**src/rtl/led_pattern_arbiter.sv**
```systemverilog
// Round-robin arbiter sharing one LED pattern output among NUM_REQ requesters.
// Each grant latches the winner's pattern and holds it for a HOLD_CYCLES display slot.
module led_pattern_arbiter #(
   parameter int NUM_REQ     = 3,
   parameter int DATA_W      = 26,
   parameter int HOLD_CYCLES = 25000000,
   parameter int CNT_W       = $clog2(HOLD_CYCLES + 1)
) (
   input  logic                       clk_clk,
   input  logic                       reset_reset,
   input  logic [NUM_REQ-1:0]         req,
   input  logic [NUM_REQ*DATA_W-1:0]  req_data,
   output logic [NUM_REQ-1:0]         gnt,
   output logic [$clog2(NUM_REQ)-1:0] owner,
   output logic                       busy,
   output logic [DATA_W-1:0]          leds_out
);

   localparam int IDX_W = $clog2(NUM_REQ);
   localparam logic [NUM_REQ-1:0] ONE_HOT0 = NUM_REQ'(1);

   typedef enum logic {IDLE, HOLD} state_t;

   state_t               state, state_d;
   logic [IDX_W-1:0]     last, last_d, owner_d;
   logic [IDX_W-1:0]     sel, sel_hi, sel_lo;
   logic                 hit_hi;
   logic [DATA_W-1:0]    pat, leds_d;
   logic [CNT_W-1:0]     cnt, cnt_d;
   logic [NUM_REQ-1:0]   gnt_d;
   logic                 busy_d;

   // Rotation search: lowest requester above the last winner, else lowest overall.
   always_comb begin
      sel_hi = '0;
      sel_lo = '0;
      hit_hi = 1'b0;
      for (int i = NUM_REQ - 1; i >= 0; i--) begin
         if (req[i]) begin
            if (i > int'(last)) begin
               hit_hi = 1'b1;
               sel_hi = IDX_W'(i);
            end else begin
               sel_lo = IDX_W'(i);
            end
         end
      end
      sel = hit_hi ? sel_hi : sel_lo;
   end

   always_comb begin
      pat = '0;
      for (int i = 0; i < NUM_REQ; i++) begin
         if (sel == IDX_W'(i)) pat = req_data[i*DATA_W +: DATA_W];
      end
   end

   always_comb begin
      state_d = state;
      gnt_d   = '0;
      busy_d  = busy;
      cnt_d   = cnt;
      owner_d = owner;
      last_d  = last;
      leds_d  = leds_out;
      case (state)
         IDLE: begin
            if (|req) begin
               gnt_d   = ONE_HOT0 << sel;
               leds_d  = pat;
               owner_d = sel;
               last_d  = sel;
               cnt_d   = CNT_W'(HOLD_CYCLES - 1);
               busy_d  = 1'b1;
               state_d = HOLD;
            end
         end
         HOLD: begin
            // Requests are deliberately ignored until the slot expires.
            if (cnt == '0) begin
               state_d = IDLE;
               busy_d  = 1'b0;
            end else begin
               cnt_d = cnt - 1'b1;
            end
         end
      endcase
   end

   // Pointer resets to the top index so requester 0 wins the first arbitration.
   always_ff @(posedge clk_clk or posedge reset_reset) begin
      if (reset_reset) begin
         state    <= IDLE;
         gnt      <= '0;
         busy     <= 1'b0;
         cnt      <= '0;
         owner    <= '0;
         last     <= IDX_W'(NUM_REQ - 1);
         leds_out <= '0;
      end else begin
         state    <= state_d;
         gnt      <= gnt_d;
         busy     <= busy_d;
         cnt      <= cnt_d;
         owner    <= owner_d;
         last     <= last_d;
         leds_out <= leds_d;
      end
   end

endmodule

```
**config.mk**
```make
export PLATFORM = ihp-sg13g2
export DESIGN_NAME = led_pattern_arbiter
export DESIGN_NICKNAME = d
export VERILOG_FILES = /design/src/rtl/led_pattern_arbiter.sv
export SDC_FILE = /design/constraint.sdc
export NUM_CORES = 1
export LEC_CHECK = 0
export ABC_CLOCK_PERIOD_IN_PS = 3700
export BUFFER_PORTS_ARGS = -buffer_cell sg13g2_buf_2
export CAP_MARGIN = 20
export CORE_UTILIZATION = 30
export CTS_CLUSTER_DIAMETER = 120
export DETAILED_ROUTE_END_ITERATION = 12
export PLACE_DENSITY_LB_ADDON = 0.15
export RECOVER_POWER = 50
export SLEW_MARGIN = 25
export SYNTH_ARGS = -nofsm -noshare
export SYNTH_HDL_FRONTEND = slang
export SYNTH_SLANG_ARGS = --single-unit
```
**constraint.sdc**
```tcl
create_clock -name clk_clk -period 3.7 [get_ports clk_clk]
set_input_delay 0.37 -clock clk_clk [delete_from_list [all_inputs] [get_ports clk_clk]]
set_output_delay 0.37 -clock clk_clk [all_outputs]
set_load 0.005 [all_outputs]
```
**ihp-sg13g2_excerpts/config.mk**
```make
# Excerpt of ihp-sg13g2/config.mk
# The design's config.mk overrides what is set with ?=.
export DONT_USE_CELLS += \
sg13g2_lgcp_1 \
sg13g2_sighold \
sg13g2_slgcp_1 \
sg13g2_dfrbp_2
export CORE_MARGIN ?= 17.5
export PLACE_DENSITY ?= 0.65
export MIN_ROUTING_LAYER    ?= Metal2
export MAX_ROUTING_LAYER    ?= Metal5
```
**ihp-sg13g2_excerpts/tech.lef**
```lef
# Excerpt of ihp-sg13g2/lef/sg13g2_tech.lef
LAYER Metal1
  TYPE ROUTING ;
  DIRECTION HORIZONTAL ;
  PITCH 0.42 ;
  WIDTH 0.16 ;
END Metal1
LAYER Metal2
  TYPE ROUTING ;
  DIRECTION VERTICAL ;
  PITCH 0.48 ;
  WIDTH 0.20 ;
END Metal2
LAYER Metal3
  TYPE ROUTING ;
  DIRECTION HORIZONTAL ;
  PITCH 0.42 ;
  WIDTH 0.20 ;
END Metal3
LAYER Metal4
  TYPE ROUTING ;
  DIRECTION VERTICAL ;
  PITCH 0.48 ;
  WIDTH 0.20 ;
END Metal4
LAYER Metal5
  TYPE ROUTING ;
  DIRECTION HORIZONTAL ;
  PITCH 0.42 ;
  WIDTH 0.20 ;
END Metal5
# Excerpt of ihp-sg13g2/lef/sg13g2_stdcell.lef
SITE CoreSite
  CLASS CORE ;
  SIZE 0.48 BY 3.78 ;
END CoreSite
```
**ihp-sg13g2_excerpts/setRC.tcl**
```tcl
# Excerpt of ihp-sg13g2/setRC.tcl
# Resistance in kohm and capacitance in pF, per um of wire. Final timing uses extracted values instead.
set_layer_rc -layer Metal2 -resistance 2.53519E-03 -capacitance 1.69121E-04
set_layer_rc -layer Metal3 -resistance 1.54329E-03 -capacitance 1.82832E-04
set_layer_rc -layer Metal4 -resistance 6.31424E-04 -capacitance 1.66454E-04
set_layer_rc -layer Metal5 -resistance 6.84051E-04 -capacitance 8.57431E-05
set_wire_rc -signal -resistance 2.07259E-03 -capacitance 1.73072E-04
set_wire_rc -clock -resistance 2.48603E-03 -capacitance 1.44812E-04
```
**ihp-sg13g2_excerpts/cells.lib**
```liberty
/* An excerpt, not the whole library; the values are those that the flow read. Cells: for some kinds
   of gate, the type with the most total area after synthesis (run 1). Some cells of the worst setup
   path after layout (run 1) are included. Some of that path's arcs have their delay table, in full.
   Further tables are examples, with their first few index points only. Other cells, attributes and
   tables are omitted. */
/* ihp-sg13g2/lib/sg13g2_stdcell_typ_1p20V_25C.lib */
library (sg13g2_stdcell_typ_1p20V_25C) {
  delay_model : table_lookup;
  capacitive_load_unit (1,pf);
  leakage_power_unit : "1pW";
  time_unit : "1ns";
  voltage_unit : "1V";
  nom_temperature : 25;
  nom_voltage : 1.2;
  operating_conditions (sg13g2_stdcell_typ_1p20V_25C) {
    process : 1;
    temperature : 25;
    voltage : 1.2;
  }
  lu_table_template (TIMING_DELAY_7x7ds1) {
    variable_1 : input_net_transition;
    variable_2 : total_output_net_capacitance;
  }
  power_lut_template (passive_POWER_7x1ds1) {
    variable_1 : input_transition_time;
  }
  cell (sg13g2_a22oi_1) {
    area : 10.8486;
    cell_leakage_power : 138.865;
    pin (Y) {
      direction : "output";
      function : "!((A1*A2)+(B1*B2))";
    }
    pin (A1) {
      direction : "input";
      capacitance : 0.00310361;
    }
    pin (A2) {
      direction : "input";
      capacitance : 0.00309569;
    }
    pin (B1) {
      direction : "input";
      capacitance : 0.00303787;
    }
    pin (B2) {
      direction : "input";
      capacitance : 0.00301539;
    }
  }
  cell (sg13g2_dfrbpq_1) {
    area : 48.9888;
    cell_leakage_power : 510.516;
    pin (Q) {
      direction : "output";
      function : "IQ";
    }
    pin (CLK) {
      direction : "input";
      capacitance : 0.00276968;
      internal_power () {
        rise_power (passive_POWER_7x1ds1) {
          index_1 ("0.0186, 0.0966, 0.174");
          values ( \
            "0.0110468, 0.0106605, 0.0106869" \
          );
        }
      }
    }
    pin (D) {
      direction : "input";
      capacitance : 0.00141962;
    }
    pin (RESET_B) {
      direction : "input";
      capacitance : 0.00508666;
    }
    ff (IQ,IQN) {
      clear : "RESET_B'";
      clocked_on : "CLK";
      next_state : "D";
    }
  }
  cell (sg13g2_inv_2) {
    area : 7.2576;
    pin (Y) {
      direction : "output";
      function : "!(A)";
      timing () {
        related_pin : "A";
        timing_sense : negative_unate;
        timing_type : combinational;
        cell_fall (TIMING_DELAY_7x7ds1) {
          index_1 ("0.0186, 0.0966, 0.174, 0.3294, 0.6408, 1.263, 2.5074");
          index_2 ("0.001, 0.0468, 0.078, 0.1296, 0.216, 0.36, 0.6");
          values ( \
            "0.0173028, 0.0716669, 0.106156, 0.163123, 0.258475, 0.417396, 0.68226", \
            "0.0342181, 0.117249, 0.15504, 0.213225, 0.308645, 0.46743, 0.732307", \
            "0.0429622, 0.15119, 0.195612, 0.259395, 0.357625, 0.516723, 0.781222", \
            "0.0539328, 0.201876, 0.259013, 0.336465, 0.4471, 0.613105, 0.878538", \
            "0.0687964, 0.27678, 0.354385, 0.456963, 0.594909, 0.787725, 1.07158", \
            "0.0883517, 0.380479, 0.491683, 0.632519, 0.819937, 1.06572, 1.40555", \
            "0.113438, 0.515765, 0.676644, 0.88139, 1.14059, 1.48104, 1.92428" \
          );
        }
      }
    }
    pin (A) {
      direction : "input";
      capacitance : 0.00567488;
    }
  }
  cell (sg13g2_nand3_1) {
    area : 9.072;
    cell_leakage_power : 87.1848;
    pin (Y) {
      direction : "output";
      function : "!(A*B*C)";
    }
    pin (A) {
      direction : "input";
      capacitance : 0.00287977;
    }
    pin (B) {
      direction : "input";
      capacitance : 0.00300949;
    }
    pin (C) {
      direction : "input";
      capacitance : 0.00297917;
    }
  }
  cell (sg13g2_nand4_1) {
    area : 10.8864;
    pin (Y) {
      direction : "output";
      function : "!(A*B*C*D)";
      timing () {
        related_pin : "A";
        timing_sense : negative_unate;
        timing_type : combinational;
        cell_fall (TIMING_DELAY_7x7ds1) {
          index_1 ("0.0186, 0.0966, 0.174, 0.3294, 0.6408, 1.263, 2.5074");
          index_2 ("0.001, 0.0234, 0.039, 0.0648, 0.108, 0.18, 0.3");
          values ( \
            "0.0571422, 0.23621, 0.358715, 0.560983, 0.899797, 1.46363, 2.40448", \
            "0.0832838, 0.269501, 0.392465, 0.595222, 0.934148, 1.49842, 2.43911", \
            "0.101703, 0.302745, 0.426483, 0.629321, 0.968394, 1.53301, 2.47339", \
            "0.128065, 0.362824, 0.492718, 0.69756, 1.03638, 1.60097, 2.54196", \
            "0.166688, 0.458366, 0.607765, 0.829731, 1.17673, 1.74079, 2.68016", \
            "0.222943, 0.598115, 0.783269, 1.04512, 1.43144, 2.02012, 2.9652", \
            "0.306275, 0.798252, 1.03454, 1.36326, 1.83016, 2.50546, 3.51282" \
          );
        }
      }
    }
    pin (A) {
      direction : "input";
      capacitance : 0.00287103;
    }
    pin (B) {
      direction : "input";
      capacitance : 0.00301034;
    }
    pin (C) {
      direction : "input";
      capacitance : 0.00302907;
    }
    pin (D) {
      direction : "input";
      capacitance : 0.00299934;
    }
  }
  cell (sg13g2_nor4_2) {
    area : 21.7728;
    pin (Y) {
      direction : "output";
      function : "!(A+B+C+D)";
      timing () {
        related_pin : "B";
        timing_sense : negative_unate;
        timing_type : combinational;
        cell_rise (TIMING_DELAY_7x7ds1) {
          index_1 ("0.0186, 0.0966, 0.174, 0.3294, 0.6408, 1.263, 2.5074");
          index_2 ("0.001, 0.0468, 0.078, 0.1296, 0.216, 0.36, 0.6");
          values ( \
            "0.106402, 0.381209, 0.565723, 0.870422, 1.38039, 2.23012, 3.64633", \
            "0.131772, 0.407908, 0.592791, 0.898184, 1.40872, 2.25888, 3.6756", \
            "0.148284, 0.429142, 0.614416, 0.91995, 1.43094, 2.28123, 3.69725", \
            "0.171035, 0.469407, 0.655678, 0.961455, 1.47611, 2.32276, 3.73989", \
            "0.198486, 0.541047, 0.735455, 1.04524, 1.55715, 2.40812, 3.82583", \
            "0.229612, 0.652975, 0.869757, 1.19948, 1.724, 2.5772, 3.99471", \
            "0.283305, 0.82364, 1.08197, 1.45514, 2.02385, 2.90841, 4.33699" \
          );
        }
      }
    }
    pin (A) {
      direction : "input";
      capacitance : 0.00575888;
    }
    pin (B) {
      direction : "input";
      capacitance : 0.00571716;
    }
    pin (C) {
      direction : "input";
      capacitance : 0.00567206;
    }
    pin (D) {
      direction : "input";
      capacitance : 0.00553397;
    }
  }
}
```
* Cells and area after synthesis (run 1), for the excerpt's cell types
** Cells by type
- dfrbpq_1 :: number 59, area 2890.3 um^2
- a22oi_1 :: number 47, area 509.9 um^2
- nand3_1 :: number 22, area 199.6 um^2
- nand4_1 :: number 3, area 32.7 um^2
- nor4_2 :: number 1, area 21.8 um^2
- inv_2 :: number 1, area 7.3 um^2
- other types (20) :: number 212, area 1841.6 um^2
- total :: number 345, area 5503.1 um^2

* Cell delays on the worst setup path of the routed design (run 1)
With extracted wires. A load is pins plus wire; the timer also models wire resistance, so a delay can differ from the table's value at that load.
** Launch
- Path type :: register to register
- Clock arrival at the launching flip-flop :: 0.3265 ns
** Arc by arc
- dfrbpq_1 :: arc CLK->Q, edge in and out rise->fall, input wire delay 0.0000 ns, input slew 0.0312 ns, fanout 5, load capacitance 0.0267 pF, cell delay 0.2225 ns, output arrival 0.5490 ns
- nor4_2 :: arc B->Y, edge in and out fall->rise, input wire delay 0.0002 ns, input slew 0.0876 ns, fanout 6, load capacitance 0.0261 pF, cell delay 0.2800 ns, output arrival 0.8292 ns
- nand4_1 :: arc A->Y, edge in and out rise->fall, input wire delay 0.0004 ns, input slew 0.2689 ns, fanout 3, load capacitance 0.0121 pF, cell delay 0.2274 ns, output arrival 1.0570 ns
- or3_1 :: arc A->X, edge in and out fall->fall, input wire delay 0.0002 ns, input slew 0.1939 ns, fanout 6, load capacitance 0.0383 pF, cell delay 0.2953 ns, output arrival 1.3524 ns
- nand2b_2 :: arc B->Y, edge in and out fall->rise, input wire delay 0.0006 ns, input slew 0.1364 ns, fanout 4, load capacitance 0.0254 pF, cell delay 0.0978 ns, output arrival 1.4508 ns
- buf_1 :: arc A->X, edge in and out rise->rise, input wire delay 0.0010 ns, input slew 0.0811 ns, fanout 6, load capacitance 0.0308 pF, cell delay 0.1628 ns, output arrival 1.6145 ns
- buf_1 :: arc A->X, edge in and out rise->rise, input wire delay 0.0003 ns, input slew 0.1312 ns, fanout 7, load capacitance 0.0394 pF, cell delay 0.2033 ns, output arrival 1.8181 ns
- inv_2 :: arc A->Y, edge in and out rise->fall, input wire delay 0.0002 ns, input slew 0.1659 ns, fanout 3, load capacitance 0.0135 pF, cell delay 0.0709 ns, output arrival 1.8893 ns
- mux2_1 :: arc A0->X, edge in and out fall->fall, input wire delay 0.0000 ns, input slew 0.0498 ns, fanout 1, load capacitance 0.0027 pF, cell delay 0.1156 ns, output arrival 2.0049 ns
** At the end point
- Data arrival time :: 2.0049 ns
- Data required time :: 3.9104 ns
- Setup slack :: 1.9055 ns

==> results of run 1 <==
[registers in the layout, indices dropped and copies added, names as in the netlist]
name / cells
last: 1
owner: 2
busy: 1
gnt: 3
state: 1
cnt: 25
leds_out: 26
[power by group through the flow]
stage	Sequential, uW	Combinational, uW	Clock [uW]
after detailed placement	1000	182	0
final	996	174	515
after global routing	1010	195	555
after floorplan	996	94.5	0
after CTS	998	183	526
after global placement	1000	179	0
[cell families after synthesis]
logic type	Yosys count	share of synthesized area (%)
and+or+nand+nor	117	18.9
AOI/OAI and AO/OA	107	20.7
buffers and inverters	61	7.58
DFF	59	52.5
muxes	1	0.330
[Yosys cell counts]
master / instances / share of area, %
nand2b_1: 6 / 0.99
nand2_1: 18 / 2.4
nor3_1: 17 / 2.8
nor4_1: 6 / 1.2
dfrbpq_1: 59 / 53
buf_8: 1 / 0.43
buf_4: 3 / 0.79
a22oi_1: 47 / 9.3
inv_1: 35 / 3.5
a21o_1: 8 / 1.8
or2_1: 6 / 0.99
buf_1: 21 / 2.8
a21oi_1: 26 / 4.3
nor4_2: 1 / 0.40
or3_1: 3 / 0.69
o21ai_1: 16 / 2.6
nand2b_2: 1 / 0.26
nand4_1: 3 / 0.59
nor2b_1: 5 / 0.82
nand3b_1: 2 / 0.46
inv_2: 1 / 0.13
mux2_1: 1 / 0.33
nor2_1: 23 / 3.0
a221oi_1: 10 / 2.6
nand3_1: 22 / 3.6
and2_1: 4 / 0.66
[critical path: cells and delay by family, from the launching register on]
kind          cells  cell delay [ns]
simple gates      4             0.91
mux               1             0.12
flops             1             0.22
buf+inv           3             0.43
[cell type report]
cell class / instances / area share [%]
Inverter: 36 / 2.85
Clock inverter: 5 / 0.392
Timing Repair Buffer: 150 / 17.9
Multi-Input combinational cell: 225 / 31.6
Sequential cell: 59 / 41.6
Clock buffer: 17 / 5.64
[worst max path at each step]
stage / from / to / slack [ns] / depth (start not counted)
2_1_floorplan: reset_reset / busy / 2.09 / 1
3_3_place_gp: req[1] / leds_out[8] / 1.86 / 9
3_5_place_dp: req[1] / leds_out[1] / 1.82 / 9
4_1_cts: cnt[0] / cnt[9] / 1.87 / 8
5_1_grt: cnt[0] / cnt[0] / 1.74 / 8
6_report: cnt[0] / cnt[0] / 1.91 / 8
[per-stage QoR]
step | utilization (%) | power [uW]
6_report | 38.9 | 1680
5_1_grt | 38.9 | 1760
2_1_floorplan | - | 1090
4_1_cts | 39.2 | 1710
3_5_place_dp | 36.9 | 1190
3_3_place_gp | 36.9 | 1180
[per-layer routing]
metal	wire [um]	track usage, %	part of all wire [%]
Metal2	7530	16.5	56
Metal4	189	0	1.4
Metal5	0	0	0
Metal3	5720	9.77	43
==> impl_metrics.yaml, run 1 <==
timing:
  period_minus_slack_ns: 1.79
  tightest_slew_ns: 0.376
  worst_slack_ns: 1.91
  rsz0062_at_grt: "false"
  drv_fanout: 1
  fmax_ghz: 0.557
  slew_violations: 0
  slew_headroom_pct: 85.0
  hold_ws_ns: 0.233
  setup_tns_ns: 0
  fin_worst_skew_ns: 0.00358
  setup_viol: 0
  post-route-period-util_pct: 48.5
  finalHoldViolations: 0
clock_tree:
  insertion_delay_ns: 0.33
  tritoncts: "built"
  root_buffer: "buf_4"
  clk_pin_slew_ns: 0.03
  htree_levels: 4
  ctsLongestPathBuffers: 2
  cts_num_sinks: 59
  cts.repair.resized: 0
  post-cts-setup-buffers: 0
  cts_buffers: 17
  hold_buffers: 0
final_layout:
  stdcell_count: 492
  drive_above_1_share_pct: 21.3
  multi_input_area_um2: 2200
  stdcell_area_um2: 6950
  antennaDiodeCount: 0
  regArea_um2: 2890
  areaGrowthSynthToFinish_pct: 26.2
  nFillCells: 1180
  nets: 572
  layout_commonest_cell: "buf_2"
  layout_common_cells: "buf_2, buf_1, dfrbpq_1"
die:
  start_util_pct: 30.8
  core_area_um2: 17800
  ios: 115
  die_area_um2: 29100
  chipHeight_um: 170
  rows: 35
  die_x_um: 170
  tap_cells: 0
critical_path:
  slowest_stage: "or3_1"
  crit_chain: "nor4_2 -> nand4_1 -> or3_1 -> nand2b_2 -> buf_1 -> buf_1 -> inv_2 -> mux2_1"
  crit_arrival_ns: 2.00
  cp_max_fo: 7
  reg2reg_to: "cnt[0]"
  worstSetupStartpointType: "flip-flop"
  cpPeakStageDelay_ns: 0.30
  end_kind: "flip-flop"
  cp_common_cell: "buf_1"
  reg2reg_depth: 8
  worst-endpoint-required_ns: 3.91
  path_class: "flip-flop to flip-flop"
  r2r_start: "cnt[0]"
  rrSetupSlack_ns: 1.91
global_route:
  grt_max_degree: 17
  grt_pass1_wl_um: 20800
  overflow: 0
  antenna_found_initial: 0
  first_global_vias: 3134
  track_usage_pct: 6.39
synthesis:
  synth_nets: 428
  synth_area_um2: 5500
  ys_types: 26
  ys_ff_latch: 59
  yosys_warnings: 1
  yosysSeqAreaShare_pct: 52.5
  postSynthCellCount: 345
  postSynthAreaPerCell_um2: 16.0
place:
  place_ws_ns: 1.82
  io_buffer_count: 114
  place_area_um2: 6580
  dp_cells: 470
  post-dp-hpwl_um: 10900
  place.gp.congestion: 0.574
power_and_ir_drop:
  seq_power_share_pct: 59.1
  power_density_nw_per_um2: 243
  p_comb_share_pct: 10.3
  total_leakage_power_uw: 0.709
  internal_power_uw: 1370
  p_sw_uw: 313
  p_sw_share_pct: 18.6
  ir_worst_vdd_mv: 2.66
  power_frac_clock_pct: 30.6
detailed_routing:
  drt_iter0_drc: 115
  firstDrtPassIters: 4
  vias_per_cell: 5.94
  drc: 0
  antenna_left: 0
  drt_wl_total_um: 13400
  wl_per_cell_um: 27.3
  vias: 2924
hold_path:
  hold_path_end: "leds_out[21]"
  hold_path.class: "input port to flip-flop"
  min_path_cells: 3
  hold_path.startpoint: "req_data[21]"
job:
  drv_cap: 0
status:
  violations: "fanout limit"
  status: "complete, but fails checks"
No activity file was read; power rests on OpenSTA's default activity.
==> inputs of run 2 (changes only) <==
ABC_CLOCK_PERIOD_IN_PS = 1850   (was 3700)
clock period = 1.85 ns   (was 3.7 ns; I/O delays follow)
==> impl_metrics.yaml, run 2 (same netlist as run 1, synthesis figures left out) <==
detailed_routing:
  firstDrtPassIters: 4
  drc: 0
  wl_metal2_um: 7360
  drt_wl_total_um: 13300
  antenna_left: 0
  dr_wl_metal4_um: 202
  vias: 2988
  wl_metal3_um: 5730
  wl_per_cell_um: 26.9
  drt_iter0_drc: 77
  vias_per_cell: 6.04
die:
  tap_cells: 0
  die_area_um2: 29100
  rows: 35
  core_area_um2: 17800
  die_x_um: 170
  start_util_pct: 30.8
  chipHeight_um: 170
  ios: 115
final_layout:
  reg.largest.list: "leds_out (26), cnt (25), gnt (3)"
  antennaDiodeCount: 0
  drive_above_1_share_pct: 24.4
  layout_common_cells: "buf_2, dfrbpq_1, buf_1"
  top_register: "leds_out"
  nets: 575
  stdcell_count: 495
  stdcell_area_um2: 7000
  layout_commonest_cell: "buf_2"
  largest_reg_flops: 26
  areaGrowthSynthToFinish_pct: 27.2
place:
  io_buffer_count: 114
  post-dp-hpwl_um: 10600
  place_ws_ns: 0.346
  place.gp.congestion: 0.569
  dp_cells: 473
  place_area_um2: 6620
clock_tree:
  tritoncts: "built"
  htree_levels: 4
  hold_buffers: 0
  cts.repair.resized: 0
  cts_num_sinks: 59
  cts_buffers: 17
  insertion_delay_ns: 0.33
  root_buffer: "buf_4"
  ctsLongestPathBuffers: 2
  clk_pin_slew_ns: 0.03
  post-cts-setup-buffers: 0
global_route:
  first_global_vias: 3207
  top_usage_layer: "Metal2"
  grt_util_metal2_pct: 15.8
  grt_pass1_wl_um: 21000
  grt_max_degree: 17
  metal4_usage_pct: 0.0472
  antenna_found_initial: 0
  overflow: 0
  grtUsagemetal3_pct: 10.3
  track_usage_pct: 6.39
critical_path:
  path_class: "flip-flop to flip-flop"
  slowest_stage: "or3_1"
  cpPeakStageDelay_ns: 0.29
  worst-path-buf-inv: 1
  cpLargestDelayFamily: "simple AND/OR/NAND/NOR gates"
  crit_chain: "nor3_1 -> nand4_1 -> or3_1 -> nand2b_2 -> buf_1 -> a221oi_1"
  cp_max_fo: 7
  end_kind: "flip-flop"
  worst-endpoint-required_ns: 2.04
  worstSetupStartpointType: "flip-flop"
  crit_arrival_ns: 1.66
timing:
  slew_headroom_pct: 83.6
  fin_worst_skew_ns: 0.00440
  slew_violations: 0
  fmax_ghz: 0.679
  rsz0062_at_grt: "false"
  worst_slack_ns: 0.378
  drv_fanout: 1
  setup_viol: 0
  setup_tns_ns: 0
  finalHoldViolations: 0
  period_minus_slack_ns: 1.47
  tightest_slew_ns: 0.411
  post-route-period-util_pct: 79.6
job:
  drv_cap: 0
status:
  status: "complete, but fails checks"
  violations: "fanout limit"
power_and_ir_drop:
  power_density_nw_per_um2: 484
  total_leakage_power_uw: 0.708
  ir_worst_vdd_mv: 3.85
  p_total_uw: 3390
hold_path:
  hold_path.class: "input port to flip-flop"
==> run 2: worst register-to-register path: stages, from the launching register on <==
cell	delay [ns]
dfrbpq_1	0.20
nor3_1	0.19
nand4_1	0.25
or3_1	0.29
nand2b_2	0.12
buf_1	0.17
a221oi_1	0.11
==> run 2: final cells by class <==
type / instances / area (um^2)
Fill cell: 1170 / 10800
Multi-Input combinational cell: 225 / 2200
Sequential cell: 59 / 2890
Inverter: 36 / 198
Timing Repair Buffer: 153 / 1300
Clock buffer: 17 / 392
Clock inverter: 5 / 27.2
==> run 2: power breakdown <==
part           switching [uW]  total, uW  internal (uW)
logic                     171        353            183
clock network             386       1040            658
registers                81.9       1990           1910
total                     639       3390           2750
==> run 2: metal layers <==
| layer | up-vias | share of wire, % |
|---|---|---|
| Metal5 | - | 0.030 |
| Metal4 | 2 | 1.5 |
| Metal2 | 1363 | 55 |
| Metal1 | 1581 | - |
| Metal3 | 42 | 43 |
==> run 2: final timing paths <==
kind,to,startpoint,slack (ns),cells past startpoint
max in group asynchronous,cnt[17],reset_reset,1.12,4
setup reg to reg,cnt[18],cnt[4],0.38,6
setup / recovery,cnt[18],cnt[4],0.38,6
hold / removal,leds_out[9],req_data[9],0.05,3
min in group asynchronous,cnt[8],reset_reset,0.17,2
hold reg to reg,leds_out[24],leds_out[24],0.30,2
==> run 2: stage by stage <==
stage               utilization (%)  hold slack, ns
floorplan                         -           0.275
global placement               37.1           0.288
detailed placement             37.1           0.292
CTS                            39.4          0.0325
global route                   39.2          0.0255
finish                         39.2          0.0478
==> inputs of run 3 (changes only) <==
ABC_CLOCK_PERIOD_IN_PS = 1200   (was 1850)
clock period = 1.2 ns   (was 1.85 ns; I/O delays follow)
==> impl_metrics.yaml, run 3 (same netlist as run 1, synthesis figures left out) <==
global_route:
  antenna_found_initial: 0
  grt_pass1_wl_um: 23300
  track_usage_pct: 7.15
  first_global_vias: 3540
  overflow: 0
  grt_max_degree: 17
place:
  post-dp-hpwl_um: 11000
  place_area_um2: 7030
  place_ws_ns: -0.0230
  place.gp.congestion: 0.587
  io_buffer_count: 114
  dp_cells: 512
final_layout:
  layout_common_cells: "buf_2, buf_1, dlygate4sd3_1"
  nFillCells: 1063
  antennaDiodeCount: 0
  nets: 684
  stdcell_area_um2: 8670
  drive_above_1_share_pct: 27.2
  areaGrowthSynthToFinish_pct: 57.5
  stdcell_count: 614
  regArea_um2: 2900
  layout_commonest_cell: "buf_2"
  largest_reg_flops: 26
  reg.largest.list: "leds_out (26), cnt (25), gnt (3)"
  top_register: "leds_out"
  multi_input_area_um2: 2260
clock_tree:
  cts_num_sinks: 59
  clk_pin_slew_ns: 0.03
  tritoncts: "built"
  htree_levels: 4
  insertion_delay_ns: 0.33
  cts_buffers: 17
  ctsLongestPathBuffers: 2
  root_buffer: "buf_4"
critical_path:
  cp_max_fo: 6
  cpPeakStageDelay_ns: 0.19
  crit_chain: "nor4_2 -> nand4_1 -> buf_4 -> o21ai_1 -> buf_2 -> o21ai_1 -> a21o_1"
  worst-endpoint-required_ns: 1.42
  slowest_stage: "dfrbpq_2"
  path_class: "flip-flop to flip-flop"
  worstSetupStartpointType: "flip-flop"
  cp_common_cell: "o21ai_1"
  end_kind: "flip-flop"
  crit_arrival_ns: 1.37
timing:
  worst_slack_ns: 0.0457
  post-route-period-util_pct: 96.2
  tightest_slew_ns: 0.231
  slew_violations: 0
  finalHoldViolations: 0
  period_minus_slack_ns: 1.15
  rsz0062_at_grt: "true"
  fmax_ghz: 0.866
  slew_headroom_pct: 90.8
  fin_worst_skew_ns: 0.00442
  setup_tns_ns: 0
  drv_fanout: 1
  setup_viol: 0
die:
  chipHeight_um: 170
  rows: 35
  tap_cells: 0
  die_x_um: 170
  die_area_um2: 29100
  start_util_pct: 30.8
  core_area_um2: 17800
  ios: 115
detailed_routing:
  drt_wl_total_um: 15500
  antenna_left: 0
  firstDrtPassIters: 4
  drc: 0
  vias: 3491
  drt_iter0_drc: 129
  vias_per_cell: 5.69
  wl_per_cell_um: 25.2
power_and_ir_drop:
  ir_worst_vdd_mv: 8.21
  total_leakage_power_uw: 0.638
  power_density_nw_per_um2: 643
status:
  status: "complete, but fails checks"
  violations: "fanout limit"
hold_path:
  hold_path.class: "input port to flip-flop"
job:
  drv_cap: 0
[run 3: metrics by stage]
stage / total power (uW) / hold slack (ns) / util [%]
6_report: 5580 / 0.0173 / 48.6
5_1_grt: 5820 / -0.00217 / 48.6
4_1_cts: 5590 / 0.000962 / 47.4
3_5_place_dp: 3720 / 0.289 / 39.4
3_3_place_gp: 3710 / 0.288 / 39.4
2_1_floorplan: 3360 / 0.247 / -
[run 3: critical path, delay by kind of cell, from the launching register on]
family,cells,cell delay [ns]
AOI/OAI and AO/OA,3,0.31
buffers and inverters,2,0.26
DFF,1,0.19
and+or+nand+nor,2,0.28
[run 3: path summary, 6_finish.rpt]
| kind | from | to | slack, ns | cells past startpoint |
|---|---|---|---|---|
| max in group asynchronous | reset_reset | cnt[0] | 0.64 | 4 |
| max | cnt[3] | cnt[6] | 0.05 | 7 |
| min in group asynchronous | reset_reset | leds_out[8] | 0.24 | 3 |
| min reg2reg | leds_out[14] | leds_out[14] | 0.30 | 2 |
| min | req_data[77] | leds_out[25] | 0.02 | 3 |
| max reg2reg | cnt[3] | cnt[6] | 0.05 | 7 |
[run 3: area by class of cell]
| class | instances | share of cell area [%] |
|---|---|---|
| multi-input cells | 225 | 26.1 |
| repair buffers | 262 | 32.6 |
| clock inverters | 5 | 0.314 |
| flip-flops and latches | 59 | 33.4 |
| inverters | 36 | 2.28 |
| clock buffers | 27 | 5.36 |
[run 3: layer usage]
layer   global-route usage (%)  wire length [um]  vias up
Metal1                       -                 -     1816
Metal3                    10.8              6350       75
Metal5                       0                 0        -
Metal2                    18.6              8780     1600
Metal4                       0               361        0
[run 3: timing repair]
action	in CTS	in global routing
gates resized for setup	1	18
setup buffers	2	8
hold buffers	56	4
endpoints found under the setup margin	2	29
pin swaps	1	13
endpoints found under the hold margin	25	4
[run 3: report_power, final]
| part | total, uW | internal, uW | switching [uW] |
|---|---|---|---|
| combinational | 776 | 445 | 331 |
| sequential | 3050 | 2950 | 102 |
| clock | 1750 | 1110 | 640 |
